`src/rtl/bfm_rr_sched.sv`:
```
// Round-robin operand scheduler in front of a fixed-latency bfm.
// Two requesters compete for a single operand port (A_s/B_s). A tag
// pipeline of depth RES_LAT remembers which requester each issue belongs
// to, so that the bfm result can be routed back to that requester.
module bfm_rr_sched #(
    parameter int LENGTH  = 2000,
    parameter int RES_LAT = 1,
    parameter int CNT_W   = 16
) (
    input  logic             clk_i,
    input  logic             reset_n_i,
    input  logic             enable_i,
    input  logic             req0_valid_i,
    input  logic [7:0]       req0_a_i,
    input  logic [7:0]       req0_b_i,
    output logic             req0_ready_o,
    input  logic             req1_valid_i,
    input  logic [7:0]       req1_a_i,
    input  logic [7:0]       req1_b_i,
    output logic             req1_ready_o,
    output logic [7:0]       A_s,
    output logic [7:0]       B_s,
    output logic             issue_o,
    input  logic [7:0]       res_i,
    output logic             rsp0_valid_o,
    output logic             rsp1_valid_o,
    output logic [7:0]       rsp_data_o,
    output logic [CNT_W-1:0] count_o,
    output logic             done_o
);

    localparam logic [CNT_W-1:0] LEN_C = CNT_W'(LENGTH);

    typedef enum logic [1:0] {
        IDLE  = 2'd0,
        RUN   = 2'd1,
        DRAIN = 2'd2,
        DONE  = 2'd3
    } state_t;

    state_t             state_q;
    state_t             state_d;
    logic [CNT_W-1:0]   count_q;
    logic               last_q;        // 1: the most recent transfer served req1
    logic               gnt0;
    logic               gnt1;
    logic               run_ok;
    logic               xfer0;
    logic               xfer1;
    logic               xfer;
    logic               issue_id_p0;   // requester owning the op on A_s/B_s
    logic [RES_LAT-1:0] vld_p1;        // tag pipeline: valid bits
    logic [RES_LAT-1:0] id_p1;         // tag pipeline: requester ids
    logic               rsp_vld;
    logic               rsp_id;
    logic [7:0]         rsp_data_q;
    logic               pipe_empty;

    // Saturating transfer counter step: never exceeds LENGTH, never wraps.
    function automatic logic [CNT_W-1:0] sat_inc(input logic [CNT_W-1:0] v);
        if (v >= LEN_C) begin
            return LEN_C;
        end
        return v + CNT_W'(1);
    endfunction

    // Round-robin grant and handshake: on a tie the requester not served last wins.
    always_comb begin
        gnt0         = req0_valid_i & (~req1_valid_i | last_q);
        gnt1         = req1_valid_i & (~req0_valid_i | ~last_q);
        run_ok       = (state_q == RUN) & enable_i & (count_q < LEN_C);
        req0_ready_o = run_ok & gnt0;
        req1_ready_o = run_ok & gnt1;
        xfer0        = req0_valid_i & req0_ready_o;
        xfer1        = req1_valid_i & req1_ready_o;
        xfer         = xfer0 | xfer1;
    end

    // Next-state logic; reaching the transfer limit takes priority over a pause.
    always_comb begin
        state_d = state_q;
        case (state_q)
            IDLE: begin
                if (enable_i) begin
                    state_d = RUN;
                end
            end
            RUN: begin
                if (count_q >= LEN_C) begin
                    state_d = DRAIN;
                end else if (!enable_i) begin
                    state_d = IDLE;
                end
            end
            DRAIN: begin
                if (pipe_empty) begin
                    state_d = DONE;
                end
            end
            DONE: begin
                state_d = DONE;
            end
            default: begin
                state_d = IDLE;
            end
        endcase
    end

    // State register.
    always_ff @(posedge clk_i) begin
        if (!reset_n_i) begin
            state_q <= IDLE;
        end else begin
            state_q <= state_d;
        end
    end

    // Issue stage: latch the granted operands, count transfers, move the pointer.
    always_ff @(posedge clk_i) begin
        if (!reset_n_i) begin
            A_s         <= '0;
            B_s         <= '0;
            issue_o     <= 1'b0;
            issue_id_p0 <= 1'b0;
            count_q     <= '0;
            last_q      <= 1'b1;
        end else begin
            issue_o <= xfer;
            if (xfer) begin
                A_s         <= xfer1 ? req1_a_i : req0_a_i;
                B_s         <= xfer1 ? req1_b_i : req0_b_i;
                issue_id_p0 <= xfer1;
                last_q      <= xfer1;
                count_q     <= sat_inc(count_q);
            end
        end
    end

    // Tag pipeline: advances every cycle in every state so in-flight results drain.
    always_ff @(posedge clk_i) begin
        if (!reset_n_i) begin
            vld_p1 <= '0;
            id_p1  <= '0;
        end else begin
            vld_p1[0] <= issue_o;
            id_p1[0]  <= issue_id_p0;
            for (int i = 1; i < RES_LAT; i++) begin
                vld_p1[i] <= vld_p1[i-1];
                id_p1[i]  <= id_p1[i-1];
            end
        end
    end

    // Response routing: the tail of the tag pipeline lines up with res_i.
    always_comb begin
        rsp_vld      = vld_p1[RES_LAT-1];
        rsp_id       = id_p1[RES_LAT-1];
        rsp0_valid_o = rsp_vld & ~rsp_id;
        rsp1_valid_o = rsp_vld & rsp_id;
        rsp_data_o   = rsp_vld ? res_i : rsp_data_q;
        pipe_empty   = ~issue_o & ~(|vld_p1);
        count_o      = count_q;
        done_o       = (state_q == DONE);
    end

    // Hold the last delivered result while no response is valid.
    always_ff @(posedge clk_i) begin
        if (!reset_n_i) begin
            rsp_data_q <= '0;
        end else if (rsp_vld) begin
            rsp_data_q <= res_i;
        end
    end

endmodule

```
`config.mk`:
```
export PLATFORM = asap7
export DESIGN_NAME = bfm_rr_sched
export DESIGN_NICKNAME = d
export VERILOG_FILES = /design/src/rtl/bfm_rr_sched.sv
export SDC_FILE = /design/constraint.sdc
export NUM_CORES = 1
export LEC_CHECK = 0
export ABC_AREA = 1
export ABC_CLOCK_PERIOD_IN_PS = 240
export BUFFER_PORTS_ARGS = -buffer_cell BUFx2_ASAP7_75t_R
export CAP_MARGIN = 20
export CORE_ASPECT_RATIO = 0.9
export CORE_UTILIZATION = 40
export CORNER = BC
export CTS_CLUSTER_DIAMETER = 30
export CTS_CLUSTER_SIZE = 30
export DETAILED_ROUTE_END_ITERATION = 10
export GPL_ROUTABILITY_DRIVEN = 0
export PLACE_DENSITY = 0.77
export REMOVE_ABC_BUFFERS = 1
export SLEW_MARGIN = 5
export SYNTH_ARGS = -nofsm -noshare
export SYNTH_HDL_FRONTEND = slang
export SYNTH_SLANG_ARGS = --single-unit
export TNS_END_PERCENT = 50
```
`constraint.sdc`:
```
# times in ps, capacitances in fF
create_clock -name clk_i -period 240 [get_ports clk_i]
set_input_delay 24 -clock clk_i [delete_from_list [all_inputs] [get_ports clk_i]]
set_output_delay 24 -clock clk_i [all_outputs]
set_load 1 [all_outputs]
```
### Yosys cells after proc, flatten, opt, wreduce, memory -nomap -nowiden

Cells that the tools add are included.

* output and inout bits: 46
* input port bits: 45
* logic and storage cells: 54
* register bits after elaboration: 47

* bitwise operators: 20
* multiplexer cells: 13
* $lt $le $gt $ge: 2
* reductions and logical operators: 2
* equality and inequality tests: 6
* add/subtract/negate cells: 1

Operator list (count)
* two-way mux 16 bit: 2
* two-way mux 8 bit: 3
* adder 16 x 1 -> 16 bit, second input constant: 1
* greater-or-equal comparator 16 x 11 -> 1 bit, second input constant: 1
* < comparator 16 x 11 -> 1 bit, second input constant: 1
* bitwise AND 1 bit: 11
* two-way mux 2 bit: 4
* one-hot mux 2 bit (4 select lines): 1
* NOT 1 bit: 6
* equality test 2 bit, second input constant: 2
* inequality test 2 bit, second input constant: 2
* two-way mux 1 bit: 3
* inequality test 3 x 2 -> 1 bit, second input constant: 1
* bitwise OR 1 bit: 3
* AND reduction 3 bit: 1
* equality test 2 x 1 -> 1 bit, second input constant: 1
* zero test 2 bit: 1

### Logic depth before layout (Yosys ltp)

Gate-level depths: netlist of run 1.

* depth after elaboration: 9
* depth in mapped cells: 10
* gate-level depth less buffers: 9

### Worst setup path before layout of run 1

Ideal clock, no wire load.

* path kind: register -> register
* start point: register count_q[8], in the netlist count_o[8]
* end point: register A_s[7]
* setup slack: 31.0 ps
* library setup time: 15.4 ps
* arrival: 193.5 ps
* period minus slack after synthesis: 209.0 ps
* required time: 224.6 ps
* buffers on the path: 1
* stages on the path, launching flop included: 9
* cell sequence: DFFHQNx1 -> NOR2x2 -> NAND2x2 -> OAI21x1 -> AOI21x1 -> AND2x4 -> BUFx12f -> OAI21x1 -> NAND2x2

* word-level cells in the longest chain between the ends: 5
* elaborated cells between the ends (all ways): 8
* those cells by class: order compare: 1; mux: 1; bitwise: 6

Ends and longest elaborated chain
* start: declaration: RTL line 43 `logic [CNT_W-1:0] count_q;`
* start signal: assignment: RTL line 134 `count_q <= sat_inc(count_q);`
* < comparator 16 x 11 -> 1 bit *: RTL line 71 `run_ok = (state_q == RUN) & enable_i & (count_q < LEN_C);`
* bitwise AND 1 bit *: RTL line 71
* bitwise AND 1 bit (on tied branches): RTL line 73, 72
* bitwise AND 1 bit (on tied branches): RTL line 75, 74
* two-way mux 8 bit or bitwise OR 1 bit (tied branches): RTL line 130, 76
* end signal: assignment: RTL line 130 `A_s <= xfer1 ? req1_a_i : req0_a_i;`
* end: declaration: RTL line 21 `output logic [7:0] A_s,`

Every way passes the cells marked *; elsewhere a longest branch is shown, timed or not.
A chain may end at the register's enable or synchronous reset.

### Final worst setup path of run 1

* start point: register count_q[6], in the netlist count_o[6]
* end point: register A_s[0]

Same word-level chain as after synthesis.

==> impl_metrics.json, run 1 <==
{
  "synth_cell_type_count": 25,
  "critPathArrivalTime_ps": 257,
  "wl_per_cell_um": 1.470,
  "fmax_mhz": 4422,
  "p_sw_uw": 122.3,
  "slew_headroom_pct": 62.09,
  "critical_path_class": "reg -> reg",
  "netlist.area_leader.share_pct": 36.60,
  "root_buffer": "BUFx2",
  "synth_compound_area_share_pct": 21.44,
  "synth_area_sq_um": 33.46,
  "area_growth_pct": 25.97,
  "synthAdderAreaFrac_pct": 0,
  "power_frac_comb_pct": 14.2,
  "worstSkewPairLatency_ps": 40,
  "cp_max_fo": 17,
  "dpl.hpwl_um": 507.9,
  "die_h_um": 10.68,
  "final_cell_mix": "BUFx2, DFFHQNx1, INVx1",
  "grt_pass1_vias": 2456,
  "finish.utilization_pct": 52.39,
  "wl_um": 632,
  "clockBufferDepth": 2,
  "route.m3.wl_um": 279,
  "min_path_type": "in -> reg",
  "synthSimpleGateAreaFrac_pct": 31.37,
  "critPathSlowestCell": "DFFHQNx1",
  "nets": 412,
  "synth_xor_area_share_pct": 0.4793,
  "grt_max_degree": 27,
  "grt_pass1_wl_um": 1054,
  "wl_m4_um": 79,
  "grt-ovfl-total": 0,
  "m4_usage_pct": 4.219,
  "die_x_um": 11.64,
  "grtUsageTotal_pct": 6.495,
  "clock_skew_ps": 3.966,
  "p_sw_share_pct": 25.12,
  "diodes": 0,
  "wirelength_m2_um": 236,
  "grt_busiest_layer": "M2",
  "cts_made_buffers": 5,
  "row_count": 31,
  "num_io_pins": 91,
  "num_vias": 2434,
  "start_util_pct": 41.59,
  "p_clk_share_pct": 29.5,
  "vias_per_cell": 5.660,
  "core_sq_um": 80.45,
  "power_leakage_uw": 0.02605,
  "yosys_warnings": 1,
  "avgSynthCellArea_sq_um": 0.1230,
  "dieArea_sq_um": 124.3,
  "ant_nets": 0,
  "firstDrtPassIters": 2,
  "drc": 0,
  "crit_top_cell": "BUFx3",
  "yosys-top-cells-area": "DFFHQNx1, AND2x2, OAI21x1",
  "rsz0062_at_grt": "no",
  "min_period_over_period_pct": 94.22,
  "pwr-share-seq_pct": 56.3,
  "p_per_area_nw_per_um2": 11550,
  "synth_seq_area_share_pct": 36.60,
  "drive_gt1_share_pct": 48.91,
  "first_iter_violations": 18,
  "critPathCaptureType": "flip-flop",
  "status": "finished clean",
  "synthCells": 272,
  "grtUsagem2_pct": 12.77,
  "worstPathRequired_ps": 271,
  "clk_pin_slew_ps": 27,
  "use_m3_pct": 12.43,
  "cp_slowest_stage_delay_ps": 52,
  "maxCapViolCount": 0,
  "portBuffers": 85,
  "synth_seq_cells": 42,
  "ir_drop_mv": 2.926,
  "layout.cells.most_common": "BUFx2",
  "worst_pin_slew_ps": 121.3,
  "cts_tree": "built",
  "synth_comb_area_leader": "simple AND/OR/NAND/NOR gates",
  "hold_violations": 0,
  "fin_tns_setup_ps": 0,
  "worst_setup_path_start_kind": "flip-flop",
  "intPower_uw": 364.6,
  "period_minus_slack_ps": 226.1,
  "report.final.setup_viol": 0,
  "slew_viol_final": 0,
  "clock-sinks": 42,
  "synth_area_leader_cell": "DFFHQNx1",
  "path_cells": "NOR2x2 > NAND2x2 > OAI21x1 > BUFx3 > AOI21x1 > BUFx3 > INVx2 > AO21x1 > NOR2x1",
  "htree_levels": 2
}
power by group through the flow:
| stage | Sequential, uW | Combinational [uW] | Clock, uW |
|---|---|---|---|
| 5_1_grt | 275 | 72.9 | 154 |
| 2_1_floorplan | 284 | 36.9 | 0 |
| 4_1_cts | 274 | 70.0 | 146 |
| 3_5_place_dp | 285 | 66.6 | 0 |
| 6_report | 274 | 69.4 | 143 |
| 3_3_place_gp | 285 | 66.3 | 0 |
routing by layer:
layer / part of all wire, % / vias to the layer above
M3: 44 / 134
M7: 0 / -
M1: - / 1036
M6: 0 / 0
M2: 37 / 1218
M5: 5.9 / 0
M4: 13 / 46
path summary, 6_finish.rpt:
| path | start | cells past startpoint | to | slack (ps) |
|---|---|---|---|---|
| setup / recovery | count_o[6]$_SDFFE_PN0P_ | 9 | A_s[0]$_SDFFE_PN0P_ | 14 |
| hold / removal | req0_a_i[6] | 4 | A_s[6]$_SDFFE_PN0P_ | 5 |
| setup reg to reg | count_o[6]$_SDFFE_PN0P_ | 9 | A_s[0]$_SDFFE_PN0P_ | 14 |
| hold reg to reg | issue_id_p0$_SDFFE_PN0P_ | 1 | id_p1$_SDFF_PN0_ | 37 |
Yosys cell counts:
| cell | count |
|---|---|
| AND2x2 | 34 |
| AND2x4 | 1 |
| AND3x1 | 1 |
| AO21x1 | 7 |
| AOI211x1 | 3 |
| AOI21x1 | 16 |
| BUFx12f | 1 |
| BUFx2 | 12 |
| BUFx3 | 2 |
| BUFx6f | 1 |
| DFFHQNx1 | 42 |
| INVx1 | 39 |
| INVx2 | 3 |
| NAND2x1 | 19 |
| NAND2x2 | 10 |
| NAND3x1 | 3 |
| NOR2x1 | 19 |
| NOR2x2 | 3 |
| NOR3x1 | 1 |
| OA21x2 | 18 |
| OAI21x1 | 20 |
| OR3x1 | 7 |
| OR4x1 | 8 |
| TIELOx1 | 1 |
| XOR2x2 | 1 |
logic make-up after synthesis:
group                  count (synthesis)
flip-flops                            42
AO/OA/AOI/OAI                         64
other                                  1
XOR/XNOR                               1
buffers and inverters                 58
AND/OR/NAND/NOR                      106
registers in the layout (all words and copies together), names as in the netlist:
name and flops:
count_o 11, issue_id_p0 1, rsp_vld 1, rsp_data_q 8
last_q 1, id_p1 1, state_q 2, B_s 8
A_s 8, issue_o 1
worst max-delay path: cells and delay by family (launching register included):
family          cells  cell delay, ps
compound gates      3              51
simple gates        3              40
flops               1              52
buf+inv             3              70
layout make-up:
cell class	count	area, sq um
well taps	62	1.808
flip-flops and latches	42	12.28
inverters	42	1.881
multi-input cells	171	17.83
tie cells	5	0.2187
fillers	453	38.30
clock buffers	8	0.7144
repair buffers	100	7.421
repair_timing:
item	4_1_cts	5_1_grt
hold buffers	8	0
endpoints found under the setup margin	2	1
gates resized for setup	0	3
pin swaps	1	0
setup buffers	1	1
hold endpoints to repair	8	0
through the flow:
stage	worst slack, ps	instances	total power (uW)	cell area [sq um]	hold WS, ps
after global routing	4.688	430	501.5	42.15	3.971
after detailed placement	21.49	412	351.4	40.62	35.99
after CTS	6.878	429	490.6	42.01	4.701
after global placement	25.60	412	351.1	40.62	36.46
final	13.87	430	487.0	42.15	5.389
after floorplan	5.141	260	321.2	32.18	24.23
Note: power is estimated with default switching activity, not from simulation.
==> inputs of run 2 (changes only) <==
Settings changed: RECOVER_POWER set to 50.
==> run 2 against run 1 <==
Die area stayed put. Sequential power hardly changed. Clock power hardly changed. Fmax hardly changed. Hold slack better by 0.053 ps. Highest routed layer unchanged.
==> impl_metrics.json, run 2 (synthesis gave the netlist of run 1 again) <==
{
  "vias_per_cell": 5.609,
  "place_ws_ps": 21.49,
  "status": "finished clean",
  "min_path_type": "in -> reg",
  "hold_depth": 4,
  "min_period_over_period_pct": 94.17,
  "worstPathRequired_ps": 216,
  "highest_layer": "M5",
  "diodes": 0,
  "maxCapViolCount": 0,
  "clockBufferDepth": 2,
  "wl_m4_um": 76,
  "hold_ws_ps": 5.442,
  "p_per_area_nw_per_um2": 11560,
  "fin_tns_setup_ps": 0,
  "clock_skew_ps": 3.418,
  "critPathCaptureType": "output pin",
  "cts_made_buffers": 5,
  "num-fill-cells": 457,
  "power_leakage_uw": 0.02583,
  "largest_reg_flops": 11,
  "clk_pin_slew_ps": 26,
  "cp-startpoint": "count_o[7]$_SDFFE_PN0P_",
  "portBuffers": 85,
  "power_frac_comb_pct": 14.2,
  "reg2reg_slack_ps": 14,
  "slew_headroom_pct": 62.09,
  "wirelength_m2_um": 235,
  "critPathSlowestCell": "DFFHQNx1",
  "intPower_uw": 364.5,
  "clock-sinks": 42,
  "cp_max_fo": 26,
  "critPathArrivalTime_ps": 202,
  "route.m3.wl_um": 283,
  "ant_nets": 0,
  "crit_top_cell": "NOR2x2",
  "fmax_mhz": 4425,
  "drive_gt1_share_pct": 48.37,
  "die_x_um": 11.64,
  "firstDrtPassIters": 3,
  "grtUsageTotal_pct": 6.495,
  "pwr-share-seq_pct": 56.4,
  "dieArea_sq_um": 124.3,
  "final_cell_mix": "BUFx2, DFFHQNx1, INVx1",
  "hp-start": "req0_a_i[6]",
  "row_count": 31,
  "rsz0062_at_grt": "no",
  "slew_viol_final": 0,
  "wl_um": 633,
  "finish.utilization_pct": 52.30,
  "worst-path-buf-inv": 2,
  "num_vias": 2412,
  "worstSkewPairLatency_ps": 39,
  "worst_slack_ps": 13.99,
  "htree_levels": 2,
  "reg2reg_depth": 9,
  "cp_top_family": "flip-flops",
  "layout.cells.most_common": "BUFx2",
  "ir_drop_mv": 2.925,
  "p_clk_share_pct": 29.4,
  "root_buffer": "BUFx2",
  "area_growth_pct": 25.75,
  "p_sw_share_pct": 25.03,
  "hold_violations": 0,
  "start_util_pct": 41.59,
  "hold_end": "A_s[6]$_SDFFE_PN0P_",
  "drc": 0,
  "cp_slowest_stage_delay_ps": 52,
  "grt_pass1_wl_um": 1054,
  "num_io_pins": 91,
  "core_sq_um": 80.45,
  "path_cells": "NOR2x2 > NAND2x2 > OAI21x1 > NOR2x2 > BUFx4f > BUFx2",
  "first_iter_violations": 20,
  "grt_pass1_vias": 2456,
  "nets": 412,
  "dpl.hpwl_um": 507.9,
  "critical_path_class": "reg -> out",
  "die_h_um": 10.68,
  "p_sw_uw": 121.7,
  "wl_per_cell_um": 1.472,
  "grt-ovfl-total": 0,
  "rr_endpoint": "A_s[0]$_SDFFE_PN0P_",
  "worst_setup_path_start_kind": "flip-flop",
  "r2r_start": "count_o[6]$_SDFFE_PN0P_",
  "worst_pin_slew_ps": 121.3,
  "period_minus_slack_ps": 226.0,
  "cts_tree": "built",
  "report.final.setup_viol": 0,
  "grt_max_degree": 27
}
## run 2: cell count changes in the layout (fill, tap and decap cells not counted)
cell	before	now
DFFHQNx2	2	0
DFFHQNx1	40	42
BUFx3	6	3
BUFx2	98	101
## run 2: worst max path at each step
stage,endpoint,slack (ps),depth (start not counted)
3_5_place_dp,count_o[0]$_SDFFE_PN0P_,21,8
6_report,req1_ready_o,14,6
4_1_cts,req1_ready_o,7,6
2_1_floorplan,A_s[1]$_SDFFE_PN0P_,5,7
3_3_place_gp,A_s[0]$_SDFFE_PN0P_,26,8
5_1_grt,req1_ready_o,4,6
## run 2: through the flow
stage / area [sq um] / instances / power (uW)
after CTS: 42.01 / 429 / 490.6
after global routing: 42.08 / 430 / 501.4
after global placement: 40.62 / 412 / 351.1
final: 42.08 / 430 / 486.2
after detailed placement: 40.62 / 412 / 351.4
after floorplan: 32.18 / 260 / 321.2
## run 2: power by group through the flow
stage | combinational [uW] | sequential, uW | clock (uW)
finish | 69.2 | 274 | 143
global route | 72.8 | 275 | 154
CTS | 70.0 | 274 | 146
detailed placement | 66.6 | 285 | 0
global placement | 66.3 | 285 | 0
floorplan | 36.9 | 284 | 0
## run 2: repair_timing
item,4_1_cts,5_1_grt
pin swaps,1,0
hold buffers,8,0
endpoints found under the hold margin,8,0
setup buffers,1,1
gates resized for setup,0,3
setup endpoints to repair,2,1
cloned,0,0
## run 2: per-layer routing
metal  vias up  track usage (%)
M3         126            12.43
M5           0            2.533
M6           0                0
M7           -                0
M2        1204            12.77
M1        1036                -
M4          46            4.219
## run 2: cell type report
cell class	count	area (sq um)	share of cell area, %
inverter	42	1.881	4.470
tap	62	1.808	4.297
multi-input combinational	171	17.83	42.38
timing repair buffer	100	7.377	17.53
tie	5	0.2187	0.5198
clock buffer	8	0.7144	1.698
sequential	42	12.25	29.11
## run 2: worst register-to-register path: stages, from the launching register on
cell and delay (ps):
DFFHQNx1 52, NOR2x2 18, NAND2x2 14, OAI21x1 16
BUFx3 22, AOI21x1 14, BUFx3 29, INVx2 22
AO21x1 22, NOR2x1 8
==> inputs of run 3 (changes only) <==
==> constraint.sdc (replaced) <==
# times in ps, capacitances in fF
create_clock -name clk_i -period 240 [get_ports clk_i]
set_input_delay 12 -clock clk_i [delete_from_list [all_inputs] [get_ports clk_i]]
set_output_delay 12 -clock clk_i [all_outputs]
set_load 1 [all_outputs]
==> run 3 against run 2 <==
Cell count up 9.3%. Global-route usage up 0.53 points. Combinational power up 20%. Flip-flop and latch count unchanged. Count of clock-buffer cells in the layout unchanged. Clock skew up 1.2 ps. Via count up 10%. Clock power up 10%. Routed wire length up 9.2%. Largest cell class unchanged.
==> impl_metrics.json, run 3 (synthesis gave the netlist of run 1 again) <==
{
  "critical_path_class": "reg -> out",
  "worst_setup_path_start_kind": "flip-flop",
  "clk_pin_slew_ps": 30,
  "crit_top_cell": "NOR2x2",
  "slew_viol_final": 0,
  "first_iter_violations": 47,
  "maxCapViolCount": 0,
  "area_growth_pct": 34.73,
  "core_sq_um": 80.45,
  "grt_pass1_vias": 2642,
  "htree_levels": 2,
  "path_depth": 6,
  "die_h_um": 10.68,
  "slew_headroom_pct": 62.09,
  "finish.instance_area_sq_um": 45.08,
  "p_per_area_nw_per_um2": 11410,
  "firstDrtPassIters": 4,
  "route.m3.wl_um": 331,
  "rr_endpoint": "A_s[0]$_SDFFE_PN0P_",
  "drive_gt1_share_pct": 53.43,
  "grt_max_degree": 27,
  "clock_skew_ps": 4.630,
  "grt_pass1_wl_um": 1134,
  "wl_m4_um": 89,
  "hold_violations": 0,
  "wl_um": 691,
  "worst-path-buf-inv": 2,
  "portBuffers": 85,
  "worstPathRequired_ps": 228,
  "row_count": 31,
  "drc": 0,
  "place_area_sq_um": 40.62,
  "critPathCaptureType": "output pin",
  "critPathArrivalTime_ps": 217,
  "reg2reg_depth": 9,
  "root_buffer": "BUFx2",
  "cp_top_family": "flip-flops",
  "cp-endpoint": "req1_ready_o",
  "largest_reg_flops": 11,
  "hold_ws_ps": 4.084,
  "die_x_um": 11.64,
  "grtUsageTotal_pct": 7.024,
  "dpl.hpwl_um": 524.2,
  "ant_nets": 0,
  "period_minus_slack_ps": 229.4,
  "worstSkewPairLatency_ps": 41,
  "min_period_over_period_pct": 95.59,
  "critPathSlowestCell": "DFFHQNx1",
  "min_path_type": "in -> reg",
  "wl_per_cell_um": 1.470,
  "grt-ovfl-total": 0,
  "cp_slowest_stage_delay_ps": 51,
  "ir_drop_mv": 3.540,
  "num_io_pins": 91,
  "diodes": 0,
  "fmax_mhz": 4359,
  "reg2reg_slack_ps": 19,
  "cp-startpoint": "count_o[7]$_SDFFE_PN0P_",
  "cts_tree": "built",
  "num_vias": 2654,
  "start_util_pct": 41.59,
  "layout.cells.most_common": "BUFx2",
  "r2r_start": "count_o[7]$_SDFFE_PN0P_",
  "dieArea_sq_um": 124.3,
  "status": "finished clean",
  "rsz0062_at_grt": "no",
  "clockBufferDepth": 2,
  "worst_slack_ps": 10.58,
  "fin_tns_setup_ps": 0,
  "vias_per_cell": 5.647,
  "report.final.setup_viol": 0,
  "path_cells": "NOR2x2 > NAND2x2 > OAI21x1 > NOR2x2 > BUFx4f > BUFx2",
  "power_leakage_uw": 0.02810,
  "cts_made_buffers": 5,
  "num-fill-cells": 417,
  "highest_layer": "M5",
  "final_cell_mix": "BUFx2, DFFHQNx1, INVx1",
  "wirelength_m2_um": 232,
  "cp_max_fo": 26,
  "clock-sinks": 42,
  "place_ws_ps": 20.29,
  "nets": 452,
  "worst_pin_slew_ps": 121.3
}
## run 3: changes by cell type in the layout (fill, tap and decap cells not counted)
cell,previous run,this run
BUFx2,101,141
BUFx4f,4,2
BUFx12,0,1
BUFx3,3,4
## run 3: how the worst min path moves through the flow
stage / start / end / depth (start not counted)
after floorplan: reset_n_i / count_o[3]$_SDFFE_PN0P_ / 1
after global placement: req0_a_i[2] / A_s[2]$_SDFFE_PN0P_ / 3
after detailed placement: req0_a_i[5] / A_s[5]$_SDFFE_PN0P_ / 3
after CTS: req1_a_i[2] / A_s[2]$_SDFFE_PN0P_ / 5
after global routing: req1_a_i[2] / A_s[2]$_SDFFE_PN0P_ / 5
final: req1_a_i[2] / A_s[2]$_SDFFE_PN0P_ / 5
## run 3: through the flow
stage	utilization, %	std cells	power [uW]
after floorplan	-	260	321.2
after global placement	50.49	412	350.9
after detailed placement	50.49	412	351.7
after CTS	55.91	469	515.6
after global routing	56.03	470	527.4
final	56.03	470	514.5
## run 3: final cells by class
class | instances | area [sq um] | area share, %
multi-input cells | 171 | 17.83 | 39.55
flip-flops and latches | 42 | 12.25 | 27.17
repair buffers | 140 | 10.31 | 22.87
inverters | 42 | 1.881 | 4.172
well taps | 62 | 1.808 | 4.010
clock buffers | 8 | 0.7873 | 1.746
tie cells | 5 | 0.2187 | 0.4851
## run 3: tightest hold or removal path, stage by stage
cell	delay, ps
BUFx2	10
AND2x2	13
AOI21x1	5
BUFx2	12
OAI21x1	6
## run 3: routing by layer
metal / vias up / global-route usage [%]
M1: 1116 / -
M6: 0 / 0
M5: 0 / 2.568
M7: - / 0
M3: 146 / 14.29
M2: 1349 / 13.22
M4: 43 / 4.316
## run 3: power breakdown
part / switching, uW / internal (uW)
Clock: 85.9 / 71.7
Combinational: 36.5 / 46.2
Sequential: 4.09 / 270
## run 3: what timing repair did
item,in CTS,in global routing
endpoints found under the setup margin,0,1
gates resized for setup,0,1
hold endpoints to repair,25,0
setup buffers,0,1
hold buffers,49,0
